This run uses the IHP SG13G2 PDK with a modified .lib file. The gates' delay, capacitance and power values were changed, so the results differ from those of the original IHP SG13G2. The other PDK files (.lef, .gds, wire RC) are unchanged.

**config.mk**
```make
export PLATFORM = ihp-sg13g2
export DESIGN_NAME = btc_image_engine
export DESIGN_NICKNAME = d
export VERILOG_FILES = /design/src/rtl/btc_image_engine.sv
export SDC_FILE = /design/constraint.sdc
export NUM_CORES = 1
export LEC_CHECK = 0
export ABC_CLOCK_PERIOD_IN_PS = 9700
export BUFFER_PORTS_ARGS = -buffer_cell sg13g2_buf_2
export CORE_MARGIN = 25
export CORE_UTILIZATION = 65
export CTS_BUF_LIST = sg13g2_buf_4 sg13g2_buf_8 sg13g2_buf_16
export DETAILED_ROUTE_END_ITERATION = 8
export GPL_ROUTABILITY_DRIVEN = 0
export LIB_FILES = /design/modified/sg13g2_stdcell_typ_1p20V_25C.lib
export PLACE_DENSITY = 0.84
export SYNTH_ARGS = -nofsm -noshare
export SYNTH_HDL_FRONTEND = slang
export SYNTH_SLANG_ARGS = --single-unit
```
**constraint.sdc**
```tcl
create_clock -name clk_i -period 9.7 [get_ports clk_i]
set_input_delay 2.425 -clock clk_i [delete_from_list [all_inputs] [get_ports clk_i]]
set_output_delay 2.425 -clock clk_i [all_outputs]
set_load 0.02 [all_outputs]
```
**src/rtl/btc_image_engine.sv**
```systemverilog
// btc_image_engine
// Grayscale conversion and block-truncation-coding (BTC) compression over an
// image held in an external single-port RAM (1-cycle read latency, shared
// row/col address for reads and writes).
//
// Ports
//   clk_i, rst_i       clock, asynchronous active-high reset
//   start_i            one-cycle request, honoured only while idle
//   mode_i             0 gray, 1 compress, 2/3 gray then compress
//   src_ch_i           compression source byte: 0 B, 1 G, 2 R, 3 G
//   in_pix_i           RAM read data for the previous cycle's address
//   row_o, col_o       RAM address
//   out_we_o, out_pix_o RAM write strobe / data
//   busy_o             engine running
//   gray_done_o        sticky, gray pass finished
//   compress_done_o    sticky, compression pass finished
module btc_image_engine #(
  parameter int IMG_W  = 64,
  parameter int IMG_H  = 64,
  parameter int BLK    = 4,
  parameter int ADDR_W = 6
) (
  input  logic              clk_i,
  input  logic              rst_i,
  input  logic              start_i,
  input  logic [1:0]        mode_i,
  input  logic [1:0]        src_ch_i,
  input  logic [23:0]       in_pix_i,
  output logic [ADDR_W-1:0] row_o,
  output logic [ADDR_W-1:0] col_o,
  output logic              out_we_o,
  output logic [23:0]       out_pix_o,
  output logic              busy_o,
  output logic              gray_done_o,
  output logic              compress_done_o
);

  localparam int N  = BLK * BLK;
  localparam int LB = $clog2(BLK);
  localparam int LN = 2 * LB;
  localparam int SW = $clog2(255 * N + 1);
  localparam int CW = LN + 1;            // counts 0..N inclusive

  typedef enum logic [3:0] {
    IDLE, G_RD, G_WR, B_LD, B_AVG, B_DEV, B_LH, B_WR, B_NEXT
  } state_t;

  state_t                   state_q, state_d;
  logic                     gc_q, gc_d;       // gray pass is followed by compress
  logic [1:0]               ch_q, ch_d;       // effective source channel
  logic [ADDR_W-1:0]        prow_q, prow_d, pcol_q, pcol_d;
  logic [ADDR_W-1:0]        brow_q, brow_d, bcol_q, bcol_d;
  logic [CW-1:0]            k_q, k_d;
  logic [SW-1:0]            sum_q, sum_d, dsum_q, dsum_d;
  logic [CW-1:0]            beta_q, beta_d;
  logic [7:0]               avg_q, avg_d, lm_q, lm_d, hm_q, hm_d;
  logic [N-1:0]             bits_q, bits_d;
  logic [N-1:0][7:0]        x_q, x_d;
  logic                     gdone_q, gdone_d, cdone_q, cdone_d;

  function automatic logic [7:0] sel_byte(input logic [23:0] p, input logic [1:0] ch);
    case (ch)
      2'd0:    sel_byte = p[7:0];
      2'd2:    sel_byte = p[23:16];
      default: sel_byte = p[15:8];
    endcase
  endfunction

  // ---------------------------------------------------------------- datapath
  logic [LN-1:0] kidx, kpi;
  logic [7:0]    src_b, xk, mx, mn, y;
  logic          ge;
  logic [7:0]    diff;

  assign kidx  = k_q[LN-1:0];
  assign kpi   = LN'(k_q - CW'(1));     // sample arriving this cycle
  assign src_b = sel_byte(in_pix_i, ch_q);
  assign xk    = x_q[kidx];
  assign ge    = (xk >= avg_q);
  assign diff  = ge ? (xk - avg_q) : (avg_q - xk);

  always_comb begin
    mx = in_pix_i[23:16];
    mn = in_pix_i[23:16];
    if (in_pix_i[15:8] > mx) mx = in_pix_i[15:8];
    if (in_pix_i[7:0]  > mx) mx = in_pix_i[7:0];
    if (in_pix_i[15:8] < mn) mn = in_pix_i[15:8];
    if (in_pix_i[7:0]  < mn) mn = in_pix_i[7:0];
    y = 8'((9'(mx) + 9'(mn)) >> 1);
  end

  // Low/high reconstruction levels. N is a power of two so N*var is just
  // dsum with its low LN bits cleared.
  logic [SW-1:0] nv, den_l, den_h, ql, qh;
  logic [SW:0]   hsum;
  logic [7:0]    lm_w, hm_w;
  logic          all_hi;

  always_comb begin
    nv     = (dsum_q >> LN) << LN;
    all_hi = (beta_q == CW'(N));
    den_l  = SW'({CW'(N) - beta_q, 1'b0});
    den_h  = SW'({beta_q, 1'b0});
    if (all_hi)           den_l = SW'(1);
    if (beta_q == '0)     den_h = SW'(1);
    ql     = nv / den_l;
    qh     = nv / den_h;
    if (all_hi)              lm_w = avg_q;
    else if (ql > SW'(avg_q)) lm_w = 8'd0;
    else                     lm_w = avg_q - ql[7:0];
    hsum   = (SW+1)'(avg_q) + (SW+1)'(qh);
    hm_w   = (hsum > (SW+1)'(255)) ? 8'd255 : hsum[7:0];
  end

  // ------------------------------------------------------------ state regs
  always_ff @(posedge clk_i or posedge rst_i) begin
    if (rst_i) begin
      state_q <= IDLE;
      gc_q    <= 1'b0;
      ch_q    <= 2'd0;
      prow_q  <= '0;
      pcol_q  <= '0;
      brow_q  <= '0;
      bcol_q  <= '0;
      k_q     <= '0;
      sum_q   <= '0;
      dsum_q  <= '0;
      beta_q  <= '0;
      avg_q   <= '0;
      lm_q    <= '0;
      hm_q    <= '0;
      bits_q  <= '0;
      x_q     <= '0;
      gdone_q <= 1'b0;
      cdone_q <= 1'b0;
    end else begin
      state_q <= state_d;
      gc_q    <= gc_d;
      ch_q    <= ch_d;
      prow_q  <= prow_d;
      pcol_q  <= pcol_d;
      brow_q  <= brow_d;
      bcol_q  <= bcol_d;
      k_q     <= k_d;
      sum_q   <= sum_d;
      dsum_q  <= dsum_d;
      beta_q  <= beta_d;
      avg_q   <= avg_d;
      lm_q    <= lm_d;
      hm_q    <= hm_d;
      bits_q  <= bits_d;
      x_q     <= x_d;
      gdone_q <= gdone_d;
      cdone_q <= cdone_d;
    end
  end

  // ------------------------------------------------------- next state logic
  always_comb begin
    state_d = state_q;
    gc_d    = gc_q;
    ch_d    = ch_q;
    prow_d  = prow_q;
    pcol_d  = pcol_q;
    brow_d  = brow_q;
    bcol_d  = bcol_q;
    k_d     = k_q;
    sum_d   = sum_q;
    dsum_d  = dsum_q;
    beta_d  = beta_q;
    avg_d   = avg_q;
    lm_d    = lm_q;
    hm_d    = hm_q;
    bits_d  = bits_q;
    x_d     = x_q;
    gdone_d = gdone_q;
    cdone_d = cdone_q;

    case (state_q)
      IDLE: if (start_i) begin
        gc_d    = mode_i[1];
        // the gray pass leaves its result in G, so chained mode reads G
        ch_d    = (mode_i == 2'd1) ? src_ch_i : 2'd1;
        gdone_d = 1'b0;
        cdone_d = 1'b0;
        prow_d  = '0;
        pcol_d  = '0;
        brow_d  = '0;
        bcol_d  = '0;
        k_d     = '0;
        sum_d   = '0;
        state_d = (mode_i == 2'd1) ? B_LD : G_RD;
      end
      G_RD: state_d = G_WR;
      G_WR: begin
        if (pcol_q == ADDR_W'(IMG_W - 1)) begin
          pcol_d = '0;
          if (prow_q == ADDR_W'(IMG_H - 1)) begin
            prow_d  = '0;
            gdone_d = 1'b1;
            state_d = gc_q ? B_LD : IDLE;
          end else begin
            prow_d  = prow_q + 1'b1;
            state_d = G_RD;
          end
        end else begin
          pcol_d  = pcol_q + 1'b1;
          state_d = G_RD;
        end
      end
      B_LD: begin
        if (k_q != '0) begin
          x_d[kpi] = src_b;
          sum_d    = sum_q + SW'(src_b);
        end
        if (k_q == CW'(N)) begin
          k_d     = '0;
          state_d = B_AVG;
        end else begin
          k_d = k_q + 1'b1;
        end
      end
      B_AVG: begin
        avg_d   = 8'(sum_q >> LN);
        dsum_d  = '0;
        beta_d  = '0;
        state_d = B_DEV;
      end
      B_DEV: begin
        bits_d[kidx] = ge;
        beta_d       = beta_q + CW'(ge);
        dsum_d       = dsum_q + SW'(diff);
        if (k_q == CW'(N - 1)) begin
          k_d     = '0;
          state_d = B_LH;
        end else begin
          k_d = k_q + 1'b1;
        end
      end
      B_LH: begin
        lm_d    = lm_w;
        hm_d    = hm_w;
        state_d = B_WR;
      end
      B_WR: begin
        if (k_q == CW'(N - 1)) begin
          k_d     = '0;
          state_d = B_NEXT;
        end else begin
          k_d = k_q + 1'b1;
        end
      end
      B_NEXT: begin
        sum_d = '0;
        if (bcol_q == ADDR_W'(IMG_W - BLK)) begin
          bcol_d = '0;
          if (brow_q == ADDR_W'(IMG_H - BLK)) begin
            brow_d  = '0;
            cdone_d = 1'b1;
            state_d = IDLE;
          end else begin
            brow_d  = brow_q + ADDR_W'(BLK);
            state_d = B_LD;
          end
        end else begin
          bcol_d  = bcol_q + ADDR_W'(BLK);
          state_d = B_LD;
        end
      end
      default: state_d = IDLE;
    endcase
  end

  // ---------------------------------------------------------------- outputs
  // Decoded from reset-cleared state, so a reset forces them low at once.
  always_comb begin
    row_o     = '0;
    col_o     = '0;
    out_we_o  = 1'b0;
    out_pix_o = '0;
    case (state_q)
      G_RD: begin
        row_o = prow_q;
        col_o = pcol_q;
      end
      G_WR: begin
        row_o     = prow_q;
        col_o     = pcol_q;
        out_we_o  = 1'b1;
        out_pix_o = {8'd0, y, 8'd0};
      end
      B_LD: if (k_q != CW'(N)) begin
        row_o = brow_q + ADDR_W'(kidx[LN-1:LB]);
        col_o = bcol_q + ADDR_W'(kidx[LB-1:0]);
      end
      B_WR: begin
        row_o     = brow_q + ADDR_W'(kidx[LN-1:LB]);
        col_o     = bcol_q + ADDR_W'(kidx[LB-1:0]);
        out_we_o  = 1'b1;
        out_pix_o = {8'd0, (bits_q[kidx] ? hm_q : lm_q), 8'd0};
      end
      default: ;
    endcase
  end

  assign busy_o          = (state_q != IDLE);
  assign gray_done_o     = gdone_q;
  assign compress_done_o = cdone_q;

endmodule

```
**ihp-sg13g2_excerpts/config.mk**
```make
# From ihp-sg13g2/config.mk (excerpt)
# A value set with ?= is a default, which the design's own settings replace.
export DONT_USE_CELLS += \
sg13g2_lgcp_1 \
sg13g2_sighold \
sg13g2_slgcp_1 \
sg13g2_dfrbp_2
export IO_PLACER_V ?= Metal2
export IO_PLACER_H ?= Metal3
export CORE_MARGIN ?= 17.5
export PLACE_DENSITY ?= 0.65
export MIN_ROUTING_LAYER    ?= Metal2
export MAX_ROUTING_LAYER    ?= Metal5
```
**ihp-sg13g2_excerpts/tech.lef**
```lef
# From ihp-sg13g2/lef/sg13g2_tech.lef (excerpt)
LAYER Metal1
  TYPE ROUTING ;
  DIRECTION HORIZONTAL ;
  PITCH 0.42 ;
  WIDTH 0.16 ;
END Metal1
LAYER Metal2
  TYPE ROUTING ;
  DIRECTION VERTICAL ;
  PITCH 0.48 ;
  WIDTH 0.20 ;
END Metal2
LAYER Metal3
  TYPE ROUTING ;
  DIRECTION HORIZONTAL ;
  PITCH 0.42 ;
  WIDTH 0.20 ;
END Metal3
LAYER Metal4
  TYPE ROUTING ;
  DIRECTION VERTICAL ;
  PITCH 0.48 ;
  WIDTH 0.20 ;
END Metal4
LAYER Metal5
  TYPE ROUTING ;
  DIRECTION HORIZONTAL ;
  PITCH 0.42 ;
  WIDTH 0.20 ;
END Metal5
# From ihp-sg13g2/lef/sg13g2_stdcell.lef (excerpt)
SITE CoreSite
  CLASS CORE ;
  SIZE 0.48 BY 3.78 ;
END CoreSite
```
**ihp-sg13g2_excerpts/setRC.tcl**
```tcl
# From ihp-sg13g2/setRC.tcl (excerpt)
# Resistance in kohm and capacitance in pF, per um of wire. Final timing uses extracted values instead.
set_layer_rc -layer Metal2 -resistance 2.53519E-03 -capacitance 1.69121E-04
set_layer_rc -layer Metal3 -resistance 1.54329E-03 -capacitance 1.82832E-04
set_layer_rc -layer Metal4 -resistance 6.31424E-04 -capacitance 1.66454E-04
set_layer_rc -layer Metal5 -resistance 6.84051E-04 -capacitance 8.57431E-05
set_wire_rc -signal -resistance 2.07259E-03 -capacitance 1.73072E-04
set_wire_rc -clock -resistance 2.48603E-03 -capacitance 1.44812E-04
```
**ihp-sg13g2_excerpts/modified/cells.lib**
```liberty
/* Modified .lib (not the original IHP SG13G2 values) */
/* Excerpt of the modified library that the flow read. It holds, for a selection of cell families,
   the type with the most instances after synthesis of run 1. It also covers part of the worst setup
   path after synthesis of run 1. Some of that path's arcs have their delay table, with only the
   index points near the path's slews and loads. Of an arc's conditions, only those that set its
   delay on the path are kept. The other tables are samples, cut to their first index points. Other
   cells, attributes and tables are omitted. */
/* /design/modified/sg13g2_stdcell_typ_1p20V_25C.lib (modified) */
library (sg13g2_stdcell_typ_1p20V_25C) {
  delay_model : table_lookup;
  capacitive_load_unit (1,pf);
  leakage_power_unit : "1pW";
  time_unit : "1ns";
  voltage_unit : "1V";
  nom_voltage : 1.2;
  power_lut_template (POWER_7x7ds1) {
    variable_1 : input_transition_time;
    variable_2 : total_output_net_capacitance;
  }
  lu_table_template (TIMING_DELAY_7x7ds1) {
    variable_1 : input_net_transition;
    variable_2 : total_output_net_capacitance;
  }
  power_lut_template (passive_POWER_7x1ds1) {
    variable_1 : input_transition_time;
  }
  cell (sg13g2_a21oi_1) {
    area : 9.072;
    cell_leakage_power : 65.2519;
    pin (Y) {
      direction : "output";
      function : "!((A1*A2)+B1)";
      max_capacitance : 0.3;
      timing () {
        related_pin : "A1";
        timing_sense : negative_unate;
        timing_type : combinational;
        cell_rise (TIMING_DELAY_7x7ds1) {
          index_1 ("0.0186, 0.0966, 0.174");
          index_2 ("0.001, 0.0234, 0.039");
          values ( \
            "0.059576, 0.226953, 0.341295", \
            "0.0922627, 0.268176, 0.383056", \
            "0.110155, 0.302834, 0.419176" \
          );
        }
      }
    }
    pin (A1) {
      direction : "input";
      capacitance : 0.00301392;
    }
    pin (A2) {
      direction : "input";
      capacitance : 0.00304949;
    }
    pin (B1) {
      direction : "input";
      capacitance : 0.00287829;
    }
  }
  cell (sg13g2_and2_1) {
    area : 9.072;
    cell_leakage_power : 89.4465;
    pin (X) {
      direction : "output";
      function : "(A*B)";
      max_capacitance : 0.3;
      timing () {
        related_pin : "A";
        timing_sense : positive_unate;
        timing_type : combinational;
        cell_rise (TIMING_DELAY_7x7ds1) {
          index_1 ("0.0186, 0.0966, 0.174");
          index_2 ("0.001, 0.0234, 0.039");
          values ( \
            "0.0709383, 0.144538, 0.1913", \
            "0.105381, 0.180022, 0.226703", \
            "0.127984, 0.203509, 0.250431" \
          );
        }
      }
    }
    pin (A) {
      direction : "input";
      capacitance : 0.00239001;
    }
    pin (B) {
      direction : "input";
      capacitance : 0.00238395;
    }
  }
  cell (sg13g2_buf_1) {
    area : 7.2576;
    cell_leakage_power : 123.555;
    pin (X) {
      direction : "output";
      function : "A";
      max_capacitance : 0.3;
      timing () {
        related_pin : "A";
        timing_sense : positive_unate;
        timing_type : combinational;
        cell_fall (TIMING_DELAY_7x7ds1) {
          index_1 ("0.0186, 0.0966");
          index_2 ("0.001, 0.0234, 0.039, 0.0648");
          values ( \
            "0.0553332, 0.113286, 0.149913, 0.210176", \
            "0.0897554, 0.149243, 0.185939, 0.246251" \
          );
        }
      }
    }
    pin (A) {
      direction : "input";
      capacitance : 0.00190125;
    }
  }
  cell (sg13g2_dfrbpq_1) {
    area : 48.9888;
    cell_leakage_power : 280.784;
    pin (Q) {
      direction : "output";
      function : "IQ";
      max_capacitance : 0.3;
      timing () {
        related_pin : "CLK";
        timing_sense : non_unate;
        timing_type : rising_edge;
        cell_rise (TIMING_DELAY_7x7ds1) {
          index_1 ("0.0186, 0.0966, 0.174");
          index_2 ("0.001, 0.0234");
          values ( \
            "0.123486, 0.175029", \
            "0.153168, 0.205165", \
            "0.173446, 0.225348" \
          );
        }
      }
    }
    pin (CLK) {
      direction : "input";
      capacitance : 0.00216035;
      internal_power () {
        rise_power (passive_POWER_7x1ds1) {
          index_1 ("0.0186, 0.0966");
          values ( \
            "0.00729089, 0.00703593" \
          );
        }
      }
    }
    pin (D) {
      direction : "input";
      capacitance : 0.0011073;
    }
    pin (RESET_B) {
      direction : "input";
      capacitance : 0.00396759;
    }
    ff (IQ,IQN) {
      clear : "RESET_B'";
      clocked_on : "CLK";
      next_state : "D";
    }
  }
  cell (sg13g2_inv_1) {
    area : 5.4432;
    cell_leakage_power : 71.8236;
    pin (Y) {
      direction : "output";
      function : "!(A)";
      max_capacitance : 0.3;
      timing () {
        related_pin : "A";
        timing_sense : negative_unate;
        timing_type : combinational;
        cell_fall (TIMING_DELAY_7x7ds1) {
          index_1 ("0.0966, 0.174, 0.3294");
          index_2 ("0.001, 0.0234");
          values ( \
            "0.0515895, 0.153205", \
            "0.0655288, 0.197464", \
            "0.0831585, 0.263692" \
          );
        }
      }
    }
    pin (A) {
      direction : "input";
      capacitance : 0.00246601;
    }
  }
  cell (sg13g2_mux2_1) {
    area : 18.144;
    cell_leakage_power : 167.511;
    pin (X) {
      direction : "output";
      function : "(!S*A0)+(S*A1)";
      max_capacitance : 0.3;
      timing () {
        related_pin : "S";
        timing_sense : positive_unate;
        timing_type : combinational;
        when : "(!A0 * A1)";
        cell_fall (TIMING_DELAY_7x7ds1) {
          index_1 ("0.0966, 0.174");
          index_2 ("0.001, 0.0234");
          values ( \
            "0.106814, 0.157711", \
            "0.12373, 0.175662" \
          );
        }
      }
      internal_power () {
        related_pin : "S";
        rise_power (POWER_7x7ds1) {
          index_1 ("0.0186, 0.0966, 0.174");
          index_2 ("0.001, 0.0234, 0.039");
          values ( \
            "0.00762449, 0.00794419, 0.00796729", \
            "0.00754776, 0.00785125, 0.00790031", \
            "0.00752155, 0.00776557, 0.00781732" \
          );
        }
      }
    }
    pin (A0) {
      direction : "input";
      capacitance : 0.0030308;
    }
    pin (A1) {
      direction : "input";
      capacitance : 0.00314422;
    }
    pin (S) {
      direction : "input";
      capacitance : 0.00550484;
    }
  }
  cell (sg13g2_nand2_1) {
    area : 7.2576;
    cell_leakage_power : 47.1224;
    pin (Y) {
      direction : "output";
      function : "!(A*B)";
      max_capacitance : 0.3;
      timing () {
        related_pin : "A";
        timing_sense : negative_unate;
        timing_type : combinational;
        cell_fall (TIMING_DELAY_7x7ds1) {
          index_1 ("0.0186, 0.0966");
          index_2 ("0.001, 0.0234");
          values ( \
            "0.0304508, 0.125383", \
            "0.0534605, 0.167255" \
          );
        }
      }
    }
    pin (A) {
      direction : "input";
      capacitance : 0.00300137;
    }
    pin (B) {
      direction : "input";
      capacitance : 0.00309724;
    }
  }
  cell (sg13g2_nor2_1) {
    area : 7.2576;
    cell_leakage_power : 86.2404;
    pin (Y) {
      direction : "output";
      function : "!(A+B)";
      max_capacitance : 0.3;
      timing () {
        related_pin : "B";
        timing_sense : negative_unate;
        timing_type : combinational;
        cell_rise (TIMING_DELAY_7x7ds1) {
          index_1 ("0.0186, 0.0966, 0.174");
          index_2 ("0.001, 0.0234");
          values ( \
            "0.0304816, 0.14438", \
            "0.0501537, 0.174742", \
            "0.0607798, 0.203346" \
          );
        }
      }
    }
    pin (A) {
      direction : "input";
      capacitance : 0.00246295;
    }
    pin (B) {
      direction : "input";
      capacitance : 0.00236444;
    }
  }
  cell (sg13g2_o21ai_1) {
    area : 9.072;
    cell_leakage_power : 120.308;
    pin (Y) {
      direction : "output";
      function : "!((A1+A2)*B1)";
      max_capacitance : 0.3;
      timing () {
        related_pin : "B1";
        timing_sense : negative_unate;
        timing_type : combinational;
        when : "(!A1 * A2)";
        cell_rise (TIMING_DELAY_7x7ds1) {
          index_1 ("0.0186, 0.0966");
          index_2 ("0.001, 0.0234, 0.039");
          values ( \
            "0.0293567, 0.116327, 0.174889", \
            "0.055991, 0.164927, 0.224763" \
          );
        }
      }
      internal_power () {
        related_pin : "B1";
        rise_power (POWER_7x7ds1) {
          index_1 ("0.0186, 0.0966, 0.174");
          index_2 ("0.001, 0.0234");
          values ( \
            "0.00138091, 0.00179967", \
            "0.00125586, 0.00160722", \
            "0.00137676, 0.00148926" \
          );
        }
      }
    }
    pin (A1) {
      direction : "input";
      capacitance : 0.00259609;
    }
    pin (A2) {
      direction : "input";
      capacitance : 0.00257226;
    }
    pin (B1) {
      direction : "input";
      capacitance : 0.00247142;
    }
  }
  cell (sg13g2_or2_1) {
    area : 9.072;
    cell_leakage_power : 94.2139;
    pin (X) {
      direction : "output";
      function : "(A+B)";
      max_capacitance : 0.3;
      timing () {
        related_pin : "A";
        timing_sense : positive_unate;
        timing_type : combinational;
        cell_rise (TIMING_DELAY_7x7ds1) {
          index_1 ("0.0186, 0.0966, 0.174");
          index_2 ("0.001, 0.0234");
          values ( \
            "0.0546757, 0.118671", \
            "0.0907245, 0.155227", \
            "0.113972, 0.179318" \
          );
        }
      }
    }
    pin (A) {
      direction : "input";
      capacitance : 0.00214781;
    }
    pin (B) {
      direction : "input";
      capacitance : 0.00199849;
    }
  }
  cell (sg13g2_tielo) {
    area : 7.2576;
    cell_leakage_power : 39.3366;
    pin (L_LO) {
      direction : "output";
      function : "0";
    }
  }
  cell (sg13g2_xnor2_1) {
    area : 14.5152;
    cell_leakage_power : 214.244;
    pin (Y) {
      direction : "output";
      function : "!(A^B)";
      max_capacitance : 0.3;
      timing () {
        related_pin : "A";
        timing_sense : non_unate;
        timing_type : combinational;
        cell_rise (TIMING_DELAY_7x7ds1) {
          index_1 ("0.0186, 0.0966");
          index_2 ("0.001, 0.0234, 0.039");
          values ( \
            "0.0473246, 0.162181, 0.240422", \
            "0.0712859, 0.190167, 0.268725" \
          );
        }
      }
    }
    pin (A) {
      direction : "input";
      capacitance : 0.00399147;
    }
    pin (B) {
      direction : "input";
      capacitance : 0.0036127;
    }
  }
}
```
The following results are with the modified .lib, not the original.
# Use of the excerpt's cells after synthesis of run 1
[synth_cells_by_type]
columns = ["cell_type", "count", "area_um2"]
rows = [
  ["buf_1", 282, 2046.6],
  ["nand2_1", 270, 1959.6],
  ["o21ai_1", 252, 2286.1],
  ["nor2_1", 249, 1807.1],
  ["dfrbpq_1", 231, 11316.4],
  ["mux2_1", 205, 3719.5],
  ["a21oi_1", 189, 1714.6],
  ["inv_1", 92, 500.8],
  ["xnor2_1", 88, 1277.3],
  ["and2_1", 78, 707.6],
  ["or2_1", 44, 399.2],
  ["tielo", 1, 7.3],
  ["types not in the excerpt (31)", 980, 12912.1],
  ["all cells", 2961, 40654.3],
]

# Slew, load and delay along the worst setup path after synthesis of run 1
# OpenSTA, ideal clock, no wires.
[synth_launch]
path_type = "input-to-output"
input_arrival_ns = 2.4250
[synth_arcs]
columns = ["cell_type", "arc", "edges", "input_transition_ns", "load_pF", "cell_delay_ns"]
rows = [
  ["buf_1", "A to X", "rise to rise", 0.0000, 0.0188, 0.0985],
  ["nand2b_1", "B to Y", "rise to fall", 0.0894, 0.0053, 0.0799],
  ["a221oi_1", "B2 to Y", "fall to rise", 0.0520, 0.0030, 0.1742],
  ["a21oi_1", "B1 to Y", "rise to fall", 0.1372, 0.0053, 0.0851],
  ["nor2_1", "B to Y", "fall to rise", 0.0764, 0.0027, 0.0544],
  ["o21ai_1", "A2 to Y", "rise to fall", 0.0453, 0.0030, 0.0626],
  ["a221oi_1", "B2 to Y", "fall to rise", 0.0486, 0.0027, 0.1700],
  ["o21ai_1", "A2 to Y", "rise to fall", 0.1334, 0.0019, 0.0818],
  ["buf_1", "A to X", "fall to fall", 0.0448, 0.0073, 0.0834],
  ["buf_1", "A to X", "fall to fall", 0.0352, 0.0312, 0.1393],
  ["mux2_1", "S to X", "fall to fall", 0.1083, 0.0089, 0.1274],
  ["a21oi_1", "B1 to Y", "fall to rise", 0.0405, 0.0027, 0.0791],
  ["(+23 left out)", "n/a", "n/a", "n/a", "n/a", "n/a"],
  ["a21oi_1", "A2 to Y", "fall to rise", 0.0445, 0.0097, 0.1470],
  ["nand2_1", "B to Y", "rise to fall", 0.1368, 0.0030, 0.0783],
  ["a21oi_1", "A1 to Y", "fall to rise", 0.0443, 0.0096, 0.1358],
  ["inv_1", "A to Y", "rise to fall", 0.1383, 0.0030, 0.0696],
  ["a21oi_1", "A2 to Y", "fall to rise", 0.0482, 0.0030, 0.0981],
  ["a21oi_1", "B1 to Y", "rise to fall", 0.0691, 0.0092, 0.0776],
  ["a21o_1", "A2 to X", "fall to fall", 0.1069, 0.0024, 0.1762],
  ["o21ai_1", "B1 to Y", "fall to rise", 0.0340, 0.0019, 0.0384],
  ["buf_1", "A to X", "rise to rise", 0.0778, 0.0096, 0.1053],
  ["nand2_1", "A to Y", "rise to fall", 0.0530, 0.0029, 0.0494],
  ["a22oi_1", "B1 to Y", "fall to rise", 0.0361, 0.0027, 0.0941],
  ["o21ai_1", "A2 to Y", "rise to fall", 0.0834, 0.0200, 0.1646],
]
[synth_path_end]
t_arrival_ns = 6.7442
required_time_ns = 7.2750
slack_ns = 0.5308

The following results are with the modified .lib, not the original.
==> results of run 1 <==
[logic make-up after synthesis]
family	synth area share [%]
AOI/OAI and AO/OA	17.8
xor gates and xnor gates	4.11
buffers and inverters	12.7
DFF	27.8
muxes	13.5
other	0.0179
and+or+nand+nor	24.1
[cell type report]
class	instances	area share, %
Multi-Input combinational cell	2163	59.5
Inverter	101	1.40
Timing Repair Buffer	379	7.06
Clock buffer	41	4.07
Tie cell	16	0.284
Sequential cell	231	27.7
Clock inverter	1	0.0133
[Yosys cell counts, types with 6 or more instances]
| master | number |
|---|---|
| sg13g2_nand2_1 | 270 |
| sg13g2_dfrbpq_1 | 231 |
| sg13g2_buf_1 | 282 |
| sg13g2_and2_1 | 78 |
| sg13g2_xnor2_1 | 88 |
| sg13g2_inv_1 | 92 |
| sg13g2_a22oi_1 | 74 |
| sg13g2_buf_8 | 24 |
| sg13g2_nand4_1 | 51 |
| sg13g2_nand2b_1 | 60 |
| sg13g2_or3_1 | 27 |
| sg13g2_a21oi_1 | 189 |
| sg13g2_a221oi_1 | 79 |
| sg13g2_or2_1 | 44 |
| sg13g2_nor2_2 | 6 |
| sg13g2_a21o_1 | 81 |
| sg13g2_nor2b_1 | 42 |
| sg13g2_nor4_1 | 34 |
| sg13g2_mux2_1 | 205 |
| sg13g2_and3_1 | 22 |
| sg13g2_buf_2 | 84 |
| sg13g2_and4_1 | 26 |
| sg13g2_o21ai_1 | 252 |
| sg13g2_mux4_1 | 46 |
| sg13g2_buf_4 | 71 |
| sg13g2_nand3b_1 | 15 |
| sg13g2_nor2_1 | 249 |
| sg13g2_a21oi_2 | 16 |
| sg13g2_nor3_1 | 62 |
| sg13g2_nand2_2 | 6 |
| sg13g2_or4_1 | 19 |
| sg13g2_nand3_1 | 83 |
| sg13g2_xor2_1 | 27 |
| sg13g2_inv_2 | 8 |
[final timing paths]
path	to	slack, ns
max reg2reg	lm_q[6]$_DFFE_PP0P_	0.35
min reg2reg	compress_done_o$_DFFE_PP0P_	0.24
min in group asynchronous	x_q[58]$_DFFE_PP0P_	2.51
min	compress_done_o$_DFFE_PP0P_	0.24
max	out_pix_o[15]	0.17
max in group asynchronous	x_q[114]$_DFFE_PP0P_	6.01
[worst reg2reg max path, delay by kind of cell (launching register included)]
kind            cells  stage delay [ns]
buf+inv            10             1.62
simple gates       12             2.00
mux                 2             0.24
xor+xnor            3             0.45
compound gates     26             4.75
flops               1             0.20
[metrics by stage]
| step | util, % | std cells | TNS (ns) |
|---|---|---|---|
| 3_3_place_gp | 62.7 | 2807 | 0 |
| 5_1_grt | 66.6 | 2932 | -1.41 |
| 6_report | 66.6 | 2932 | 0 |
| 2_1_floorplan | - | 2976 | 0 |
| 3_5_place_dp | 62.7 | 2807 | 0 |
| 4_1_cts | 65.4 | 2853 | 0 |
[sequential cells by signal, indices dropped and copies added, names as in the netlist, 5 cells and up]
register	flops
lm_q	8
prow_q	6
bits_q	16
sum_q	12
x_q	128
dsum_q	12
pcol_q	6
k_q	5
beta_q	5
hm_q	8
avg_q	8
[routing by layer]
metal / global-route usage [%] / vias up
Metal1: - / 10300
Metal3: 17.2 / 1602
Metal2: 33.6 / 10500
Metal4: 0.896 / 36
Metal5: 0 / -
[what timing repair did]
action,CTS,global route
cloned,0,0
pin swaps,1,54
endpoints found under the hold margin,0,0
setup buffers,4,79
resized for setup,1,25
setup endpoints to repair,9,20
==> results.toml, run 1 <==
[floorplan]
io_pins = 71
die-area_um2 = 90100
standard_cell_row_count = 65
die-width_um = 300
nWellTaps = 0
core-area_um2 = 61300
initial_standard_cell_utilization_of_the_core_pct = 66.3
fp.dieH_um = 300

[layout]
fin_area_um2 = 40800
area.growth.synth_to_final_pct = 0.437
layout_common_cells = "309 x sg13g2_buf_1, 270 x sg13g2_nand2_1, 252 x sg13g2_o21ai_1, 246 x sg13g2_nor2_1, 231 x sg13g2_dfrbpq_1"
post_route_cells_drive_above_1_share_pct = 6.24
most_common_cell_after_layout_fill_and_taps_aside = "sg13g2_buf_1"
layout.area.seq_um2 = 11300
fillers = 2933
multiInputGateArea_um2 = 24300
antennaDiodeCount = 0
nets = 2961

[sta]
maxClockFrequency_mhz = 105
fanout_violations = 0
final_period_minus_worst_setup_slack_ns = 9.53
hold_viol = 0
layout_worst_path_cycle_share_pct = 98.2
worstMarginPinSlew_ns = 1.22
hold_slack_ns = 0.241
finalSetupViolCount = 0
final.setup.worst_slack_ns = 0.171
report.final.slew_viol_count = 0
max-slew-margin-rel_pct = 51.5
grt_setup_unrepaired = "yes"
fin_clk_skew_ns = 0.00989

[global_routing]
global_route_wire_length_before_repair_mm = 138
grtUsageTotal_pct = 12.5
global_route.overflow_total = 0
grt_max_degree = 9
number_of_antenna_violations_at_the_first_check_in_global_routing = 0
grt_pass1_vias = 20200

[critical_path]
worst-path-stages = 46
path_common_cell = "sg13g2_o21ai_1"
critical_path_maximum_fanout = 8
critPathMaxStageDelay_ns = 0.24
worst-r2r-cell-count = 53
r2r_start = "beta_q[2]$_DFFE_PP0P_"
worstPathBufferInverterCount = 7
worst_setup_path_start_kind = "primary input"
required_ns = 7.28
arrival_time_reported_for_the_critical_path_endpoint_ns = 7.10
startpoint_of_the_most_critical_setup_path = "in_pix_i[8]"
worst_setup_path_end_kind = "output port"
max_stage_delay_cell_worst_path = "sg13g2_a221oi_1"
family_with_the_most_delay_on_the_worst_path = "compound AO/OA/AOI/OAI gates"
critical_path_class = "in -> out"

[routing]
drt_pre_antenna_iters = 5
dr_wl_metal3_mm = 35.2
wl_metal4_mm = 9.28
post-route-drc-count = 0
top_layer_used = "Metal5"
detail-route-antenna-nets = 0
drt_iter0_markers = 2443
wire_per_inst_um = 30.6
route.final.wire_length_mm = 89.7
drt-metal2-wl_mm = 45.0
vias = 22500
routed_via_count_divided_by_cell_count = 7.68

[synthesis]
synth.ff_latch_count = 231
synthesis.instances = 2961
synth_warnings = 1
synth_top_area_share_pct = 27.8
synth.avg_cell_area_um2 = 13.7
netlist_top_cells_area = "sg13g2_dfrbpq_1 28%, sg13g2_mux2_1 9.1%, sg13g2_o21ai_1 5.6%, sg13g2_buf_1 5.0%, sg13g2_nand2_1 4.8%"
number_of_distinct_library_cells_after_synthesis = 43
synth-seq-area-share_pct = 27.8
synth_top_cell_by_area = "sg13g2_dfrbpq_1"
postSynth.topFlopCell = "sg13g2_dfrbpq_1"
syn_area_um2 = 40700

[job]
max_cap_viol_count = 0

[clock_tree]
clock_tree.htree_level_count = 3
cts.path.max_buffers = 3
post_cts_hold_buffer_count = 0
cts.clk_slew.worst_paths_ns = 0.02
tritoncts = "done"
clk-insertion-delay-late_ns = 0.30
cts_root_buf = "sg13g2_buf_8"
cts-buffers-inserted = 38
cts.sink_count = 231

[placement]
dpl_worst_slack_ns = 0.00880
post_dp_cell_area_um2 = 38400
place_hpwl_mm = 67.7
port_buffers = 54

[status]
outcome = "completed"

[worst_hold_path]
hold_depth = 2
hold_path.startpoint = "compress_done_o$_DFFE_PP0P_"
timing.hold.worst.class = "reg -> reg"
Power of run 1 is left out: the tool's default activity adds up to more than one toggle a clock period on the data nets, which glitch-free logic cannot reach.
==> run 2, diff against run 1 <==
- ABC_CLOCK_PERIOD_IN_PS: 9700 -> 11500
- CTS_CLUSTER_SIZE: default -> 7
- SKIP_CTS_REPAIR_TIMING: default -> 1
- clock period: 9.7 -> 11.5 ns (I/O delays scaled with it)
The following results are with the modified .lib, not the original.
==> run 2 against run 1 <==
Effect of this change:
- sequential share of layout area rose by 0.30 points
- sequential cell count did not move
- non-clock buffer count fell by 91
- cell area fell by 1.1%
- count of clock-buffer cells in the layout rose by 8
- first-iteration DRC count fell by 19%
- worst hold slack improved by 0.0018 ns
- setup slack improved by 0.38 ns
- global-route usage rose by 0.061 points
- clock skew rose by 0.0023 ns
- highest routed layer unchanged
==> results.toml, run 2 (synthesized netlist as in run 1, its figures left out) <==
[layout]
register_with_the_highest_flop_count = "x_q"
most_common_cell_after_layout_fill_and_taps_aside = "sg13g2_nand2_1"
layout_common_cells = "270 x sg13g2_nand2_1, 252 x sg13g2_o21ai_1, 249 x sg13g2_nor2_1, 232 x sg13g2_buf_1, 231 x sg13g2_dfrbpq_1"
area.growth.synth_to_final_pct = -0.638
antennaDiodeCount = 0
fillers = 2945
fin_util_pct = 65.9
nets = 2874
post_route_cells_drive_above_1_share_pct = 5.41
top_registers = "x_q: 128 flops, bits_q: 16 flops"
largest_register_ffs = 128
fin_area_um2 = 40400

[worst_hold_path]
timing.hold.worst.class = "reg -> reg"

[clock_tree]
cts-buffers-inserted = 42
cts.clk_slew.worst_paths_ns = 0.02
clk-insertion-delay-late_ns = 0.31
cts.sink_count = 231
clock_tree.htree_level_count = 3
cts.path.max_buffers = 3
cts_root_buf = "sg13g2_buf_8"
tritoncts = "done"

[sta]
fin_clk_skew_ns = 0.0122
final.setup.worst_slack_ns = 0.554
grt_setup_unrepaired = "no"
maxClockFrequency_mhz = 91.4
layout_worst_path_cycle_share_pct = 95.2
finalSetupViolCount = 0
final_period_minus_worst_setup_slack_ns = 10.95
fin_tns_setup_ns = 0
hold_viol = 0
worstMarginPinSlew_ns = 1.18
report.final.slew_viol_count = 0
max-slew-margin-rel_pct = 52.9
fanout_violations = 0

[placement]
dpl_worst_slack_ns = 0.633
post_dp_cell_area_um2 = 38300
place_hpwl_mm = 66.8
port_buffers = 54

[critical_path]
regToRegSetupSlack_ns = 0.97
worst_setup_path_start_kind = "primary input"
critical_path_class = "in -> out"
required_ns = 8.63
max_stage_delay_cell_worst_path = "sg13g2_o21ai_1"
worst_setup_path_end_kind = "output port"
family_with_the_most_delay_on_the_worst_path = "compound AO/OA/AOI/OAI gates"
arrival_time_reported_for_the_critical_path_endpoint_ns = 8.07
critical_path_maximum_fanout = 8
critPathMaxStageDelay_ns = 0.28
path_common_cell = "sg13g2_a21oi_1"
worstPathBufferInverterCount = 5

[routing]
drt-metal2-wl_mm = 44.5
wire_per_inst_um = 31.0
post-route-drc-count = 0
dr_wl_metal3_mm = 35.1
drt_pre_antenna_iters = 5
route.final.wire_length_mm = 88.2
wl_metal4_mm = 8.50
vias = 21800
routed_via_count_divided_by_cell_count = 7.66
detail-route-antenna-nets = 0
drt_iter0_markers = 1982

[floorplan]
die-area_um2 = 90100
core-area_um2 = 61300
die-width_um = 300
standard_cell_row_count = 65
fp.dieH_um = 300
io_pins = 71
initial_standard_cell_utilization_of_the_core_pct = 66.3
nWellTaps = 0

[global_routing]
global_route_wire_length_before_repair_mm = 138
grtUsageTotal_pct = 12.5
global_route.overflow_total = 0
grt_pass1_vias = 20400
number_of_antenna_violations_at_the_first_check_in_global_routing = 0
grt_max_degree = 9

[status]
outcome = "completed"

[job]
max_cap_viol_count = 0
==> run 2: path summary, 6_finish.rpt <==
kind / startpoint / cells after the start / end
worst min register to register: compress_done_o$_DFFE_PP0P_ / 2 / compress_done_o$_DFFE_PP0P_
worst max-delay path: in_pix_i[8] / 45 / out_pix_o[15]
worst max register to register: beta_q[1]$_DFFE_PP0P_ / 47 / lm_q[6]$_DFFE_PP0P_
max in group asynchronous: rst_i / 8 / dsum_q[6]$_DFFE_PP0P_
worst min-delay path: compress_done_o$_DFFE_PP0P_ / 2 / compress_done_o$_DFFE_PP0P_
min in group asynchronous: rst_i / 2 / x_q[14]$_DFFE_PP0P_
==> run 2: through the flow <==
stage               std cells  hold WS, ns
finish                   2848        0.243
global route             2848        0.250
CTS                      2842        0.245
detailed placement       2793        0.239
global placement         2793        0.235
floorplan                2976        0.220
==> run 2: per-layer routing <==
| layer | up-vias | track usage (%) | part of all wire (%) |
|---|---|---|---|
| Metal4 | 11 | 1.07 | 9.6 |
| Metal3 | 1420 | 17.5 | 40 |
| Metal2 | 10200 | 33.4 | 50 |
| Metal5 | - | 0 | 0.086 |
| Metal1 | 10200 | - | - |
==> run 2: cell type report <==
type                       count  area, um2  area share [%]
timing repair buffer         288       2190            5.43
sequential                   231      11300            28.0
multi-input combinational   2163      24200            59.8
tie                           16        116           0.287
inverter                     101        570            1.41
clock buffer                  49       2030            5.02
==> run 2: worst register-to-register path, delay by kind of cell (launching register included) <==
| family | cells | stage delay (ns) |
|---|---|---|
| xor+xnor | 3 | 0.67 |
| compound gates | 25 | 6.00 |
| flops | 1 | 0.14 |
| buf+inv | 4 | 0.71 |
| simple gates | 13 | 2.57 |
| mux | 2 | 0.32 |
Power of run 2 is left out for the same reason.
==> run 3, diff against run 2 <==
- PLACE_DENSITY: 0.84 -> default
- PLACE_DENSITY_LB_ADDON: default -> 0.15
The following results are with the modified .lib, not the original.
==> run 3 against run 2 <==
Effect of this change:
- sequential share of layout area is essentially flat
- count of clock-buffer cells in the layout unchanged
- fmax rose by 0.91%
- largest cell class unchanged
==> results.toml, run 3 (synthesized netlist as in run 1, its figures left out) <==
[status]
outcome = "completed"

[layout]
top_registers = "x_q: 128 flops, bits_q: 16 flops"
layout_common_cells = "270 x sg13g2_nand2_1, 252 x sg13g2_o21ai_1, 249 x sg13g2_nor2_1, 231 x sg13g2_dfrbpq_1, 228 x sg13g2_buf_1"
most_common_cell_after_layout_fill_and_taps_aside = "sg13g2_nand2_1"
post_route_cells_drive_above_1_share_pct = 5.38
area.growth.synth_to_final_pct = -0.732
antennaDiodeCount = 0
nets = 2869
register_with_the_highest_flop_count = "x_q"
largest_register_ffs = 128

[critical_path]
path_common_cell = "sg13g2_a21oi_1"
critPathMaxStageDelay_ns = 0.29
critical_path.reg2reg.endpoint = "hm_q[2]$_DFFE_PP0P_"
r2r_start = "beta_q[1]$_DFFE_PP0P_"
regToRegSetupSlack_ns = 1.02
worst_setup_path_start_kind = "primary input"
critical_path_maximum_fanout = 8
worst_setup_path_end_kind = "output port"
required_ns = 8.63
max_stage_delay_cell_worst_path = "sg13g2_o21ai_1"
worst-r2r-cell-count = 48
worst_setup_path_end = "out_pix_o[15]"
startpoint_of_the_most_critical_setup_path = "in_pix_i[8]"
arrival_time_reported_for_the_critical_path_endpoint_ns = 7.97
critical_path_class = "in -> out"

[sta]
final_period_minus_worst_setup_slack_ns = 10.85
finalSetupViolCount = 0
report.final.slew_viol_count = 0
hold_viol = 0
worstMarginPinSlew_ns = 1.19
maxClockFrequency_mhz = 92.2
fin_clk_skew_ns = 0.00858
fin_tns_setup_ns = 0
grt_setup_unrepaired = "no"
layout_worst_path_cycle_share_pct = 94.3
fanout_violations = 0
max-slew-margin-rel_pct = 52.7

[clock_tree]
cts_root_buf = "sg13g2_buf_8"
cts.clk_slew.worst_paths_ns = 0.02
tritoncts = "done"
cts-buffers-inserted = 42
cts.sink_count = 231
clk-insertion-delay-late_ns = 0.31
cts.path.max_buffers = 3
clock_tree.htree_level_count = 3

[floorplan]
io_pins = 71
die-area_um2 = 90100
fp.dieH_um = 300
core-area_um2 = 61300
die-width_um = 300
standard_cell_row_count = 65
initial_standard_cell_utilization_of_the_core_pct = 66.3
nWellTaps = 0

[global_routing]
grt_pass1_vias = 20000
number_of_antenna_violations_at_the_first_check_in_global_routing = 0
grt_max_degree = 9
global_route_wire_length_before_repair_mm = 134
global_route.overflow_total = 0
grtUsageTotal_pct = 12.2

[placement]
place_hpwl_mm = 67.2
port_buffers = 54

[routing]
wire_per_inst_um = 30.2
routed_via_count_divided_by_cell_count = 7.43
drt_iter0_markers = 1865
detail-route-antenna-nets = 0
vias = 21100
route.final.wire_length_mm = 85.9
post-route-drc-count = 0
drt_pre_antenna_iters = 7

[job]
max_cap_viol_count = 0

[worst_hold_path]
timing.hold.worst.class = "reg -> reg"
run 3: changes by cell type in the layout (fill, tap and decap cells not counted), sizes merged:
cell  previous run  this run
buf            337       332
run 3: per-stage QoR:
stage                     util [%]  instances  hold WS [ns]  area (um2)  setup slack [ns]
final                         65.8       2843         0.243       40400             0.652
after global routing          65.8       2843         0.251       40400           0.00610
after CTS                     65.8       2841         0.244       40300             0.790
after detailed placement      62.5       2792         0.237       38300             0.794
after global placement        62.5       2792         0.234       38300             0.998
after floorplan                  -       2976         0.220       40800              1.43
run 3: cell type report:
cell class	count	area [um2]
Clock buffer	49	2030
Multi-Input combinational cell	2163	24200
Fill cell	3072	21000
Tie cell	16	116
Sequential cell	231	11300
Timing Repair Buffer	283	2150
Inverter	101	570
run 3: critical path: cells and delay by family:
family          cells  cell delay (ns)
buf+inv             5             0.66
simple gates       11             0.93
compound gates     29             3.51
run 3: worst min path at each step:
stage               cells after the start                       to                    start  slack (ns)
floorplan                               2      lm_q[0]$_DFFE_PP0P_      lm_q[0]$_DFFE_PP0P_        0.22
global placement                        2  gray_done_o$_DFFE_PP0P_  gray_done_o$_DFFE_PP0P_        0.23
detailed placement                      2      lm_q[0]$_DFFE_PP0P_      lm_q[0]$_DFFE_PP0P_        0.24
CTS                                     1    bits_q[8]$_DFFE_PP0P_    bits_q[8]$_DFFE_PP0P_        0.24
global route                            1      x_q[18]$_DFFE_PP0P_      x_q[18]$_DFFE_PP0P_        0.25
finish                                  1      x_q[79]$_DFFE_PP0P_      x_q[79]$_DFFE_PP0P_        0.24
run 3: metal layers:
layer / global-route usage, % / wire [um] / part of all wire, % / vias up
Metal5: 0 / 34 / 0.040 / -
Metal4: 1.32 / 7130 / 8.3 / 10
Metal3: 17.3 / 34700 / 40 / 1018
Metal2: 31.8 / 44000 / 51 / 9928
Metal1: - / - / - / 10200
Power of run 3 is left out for the same reason.
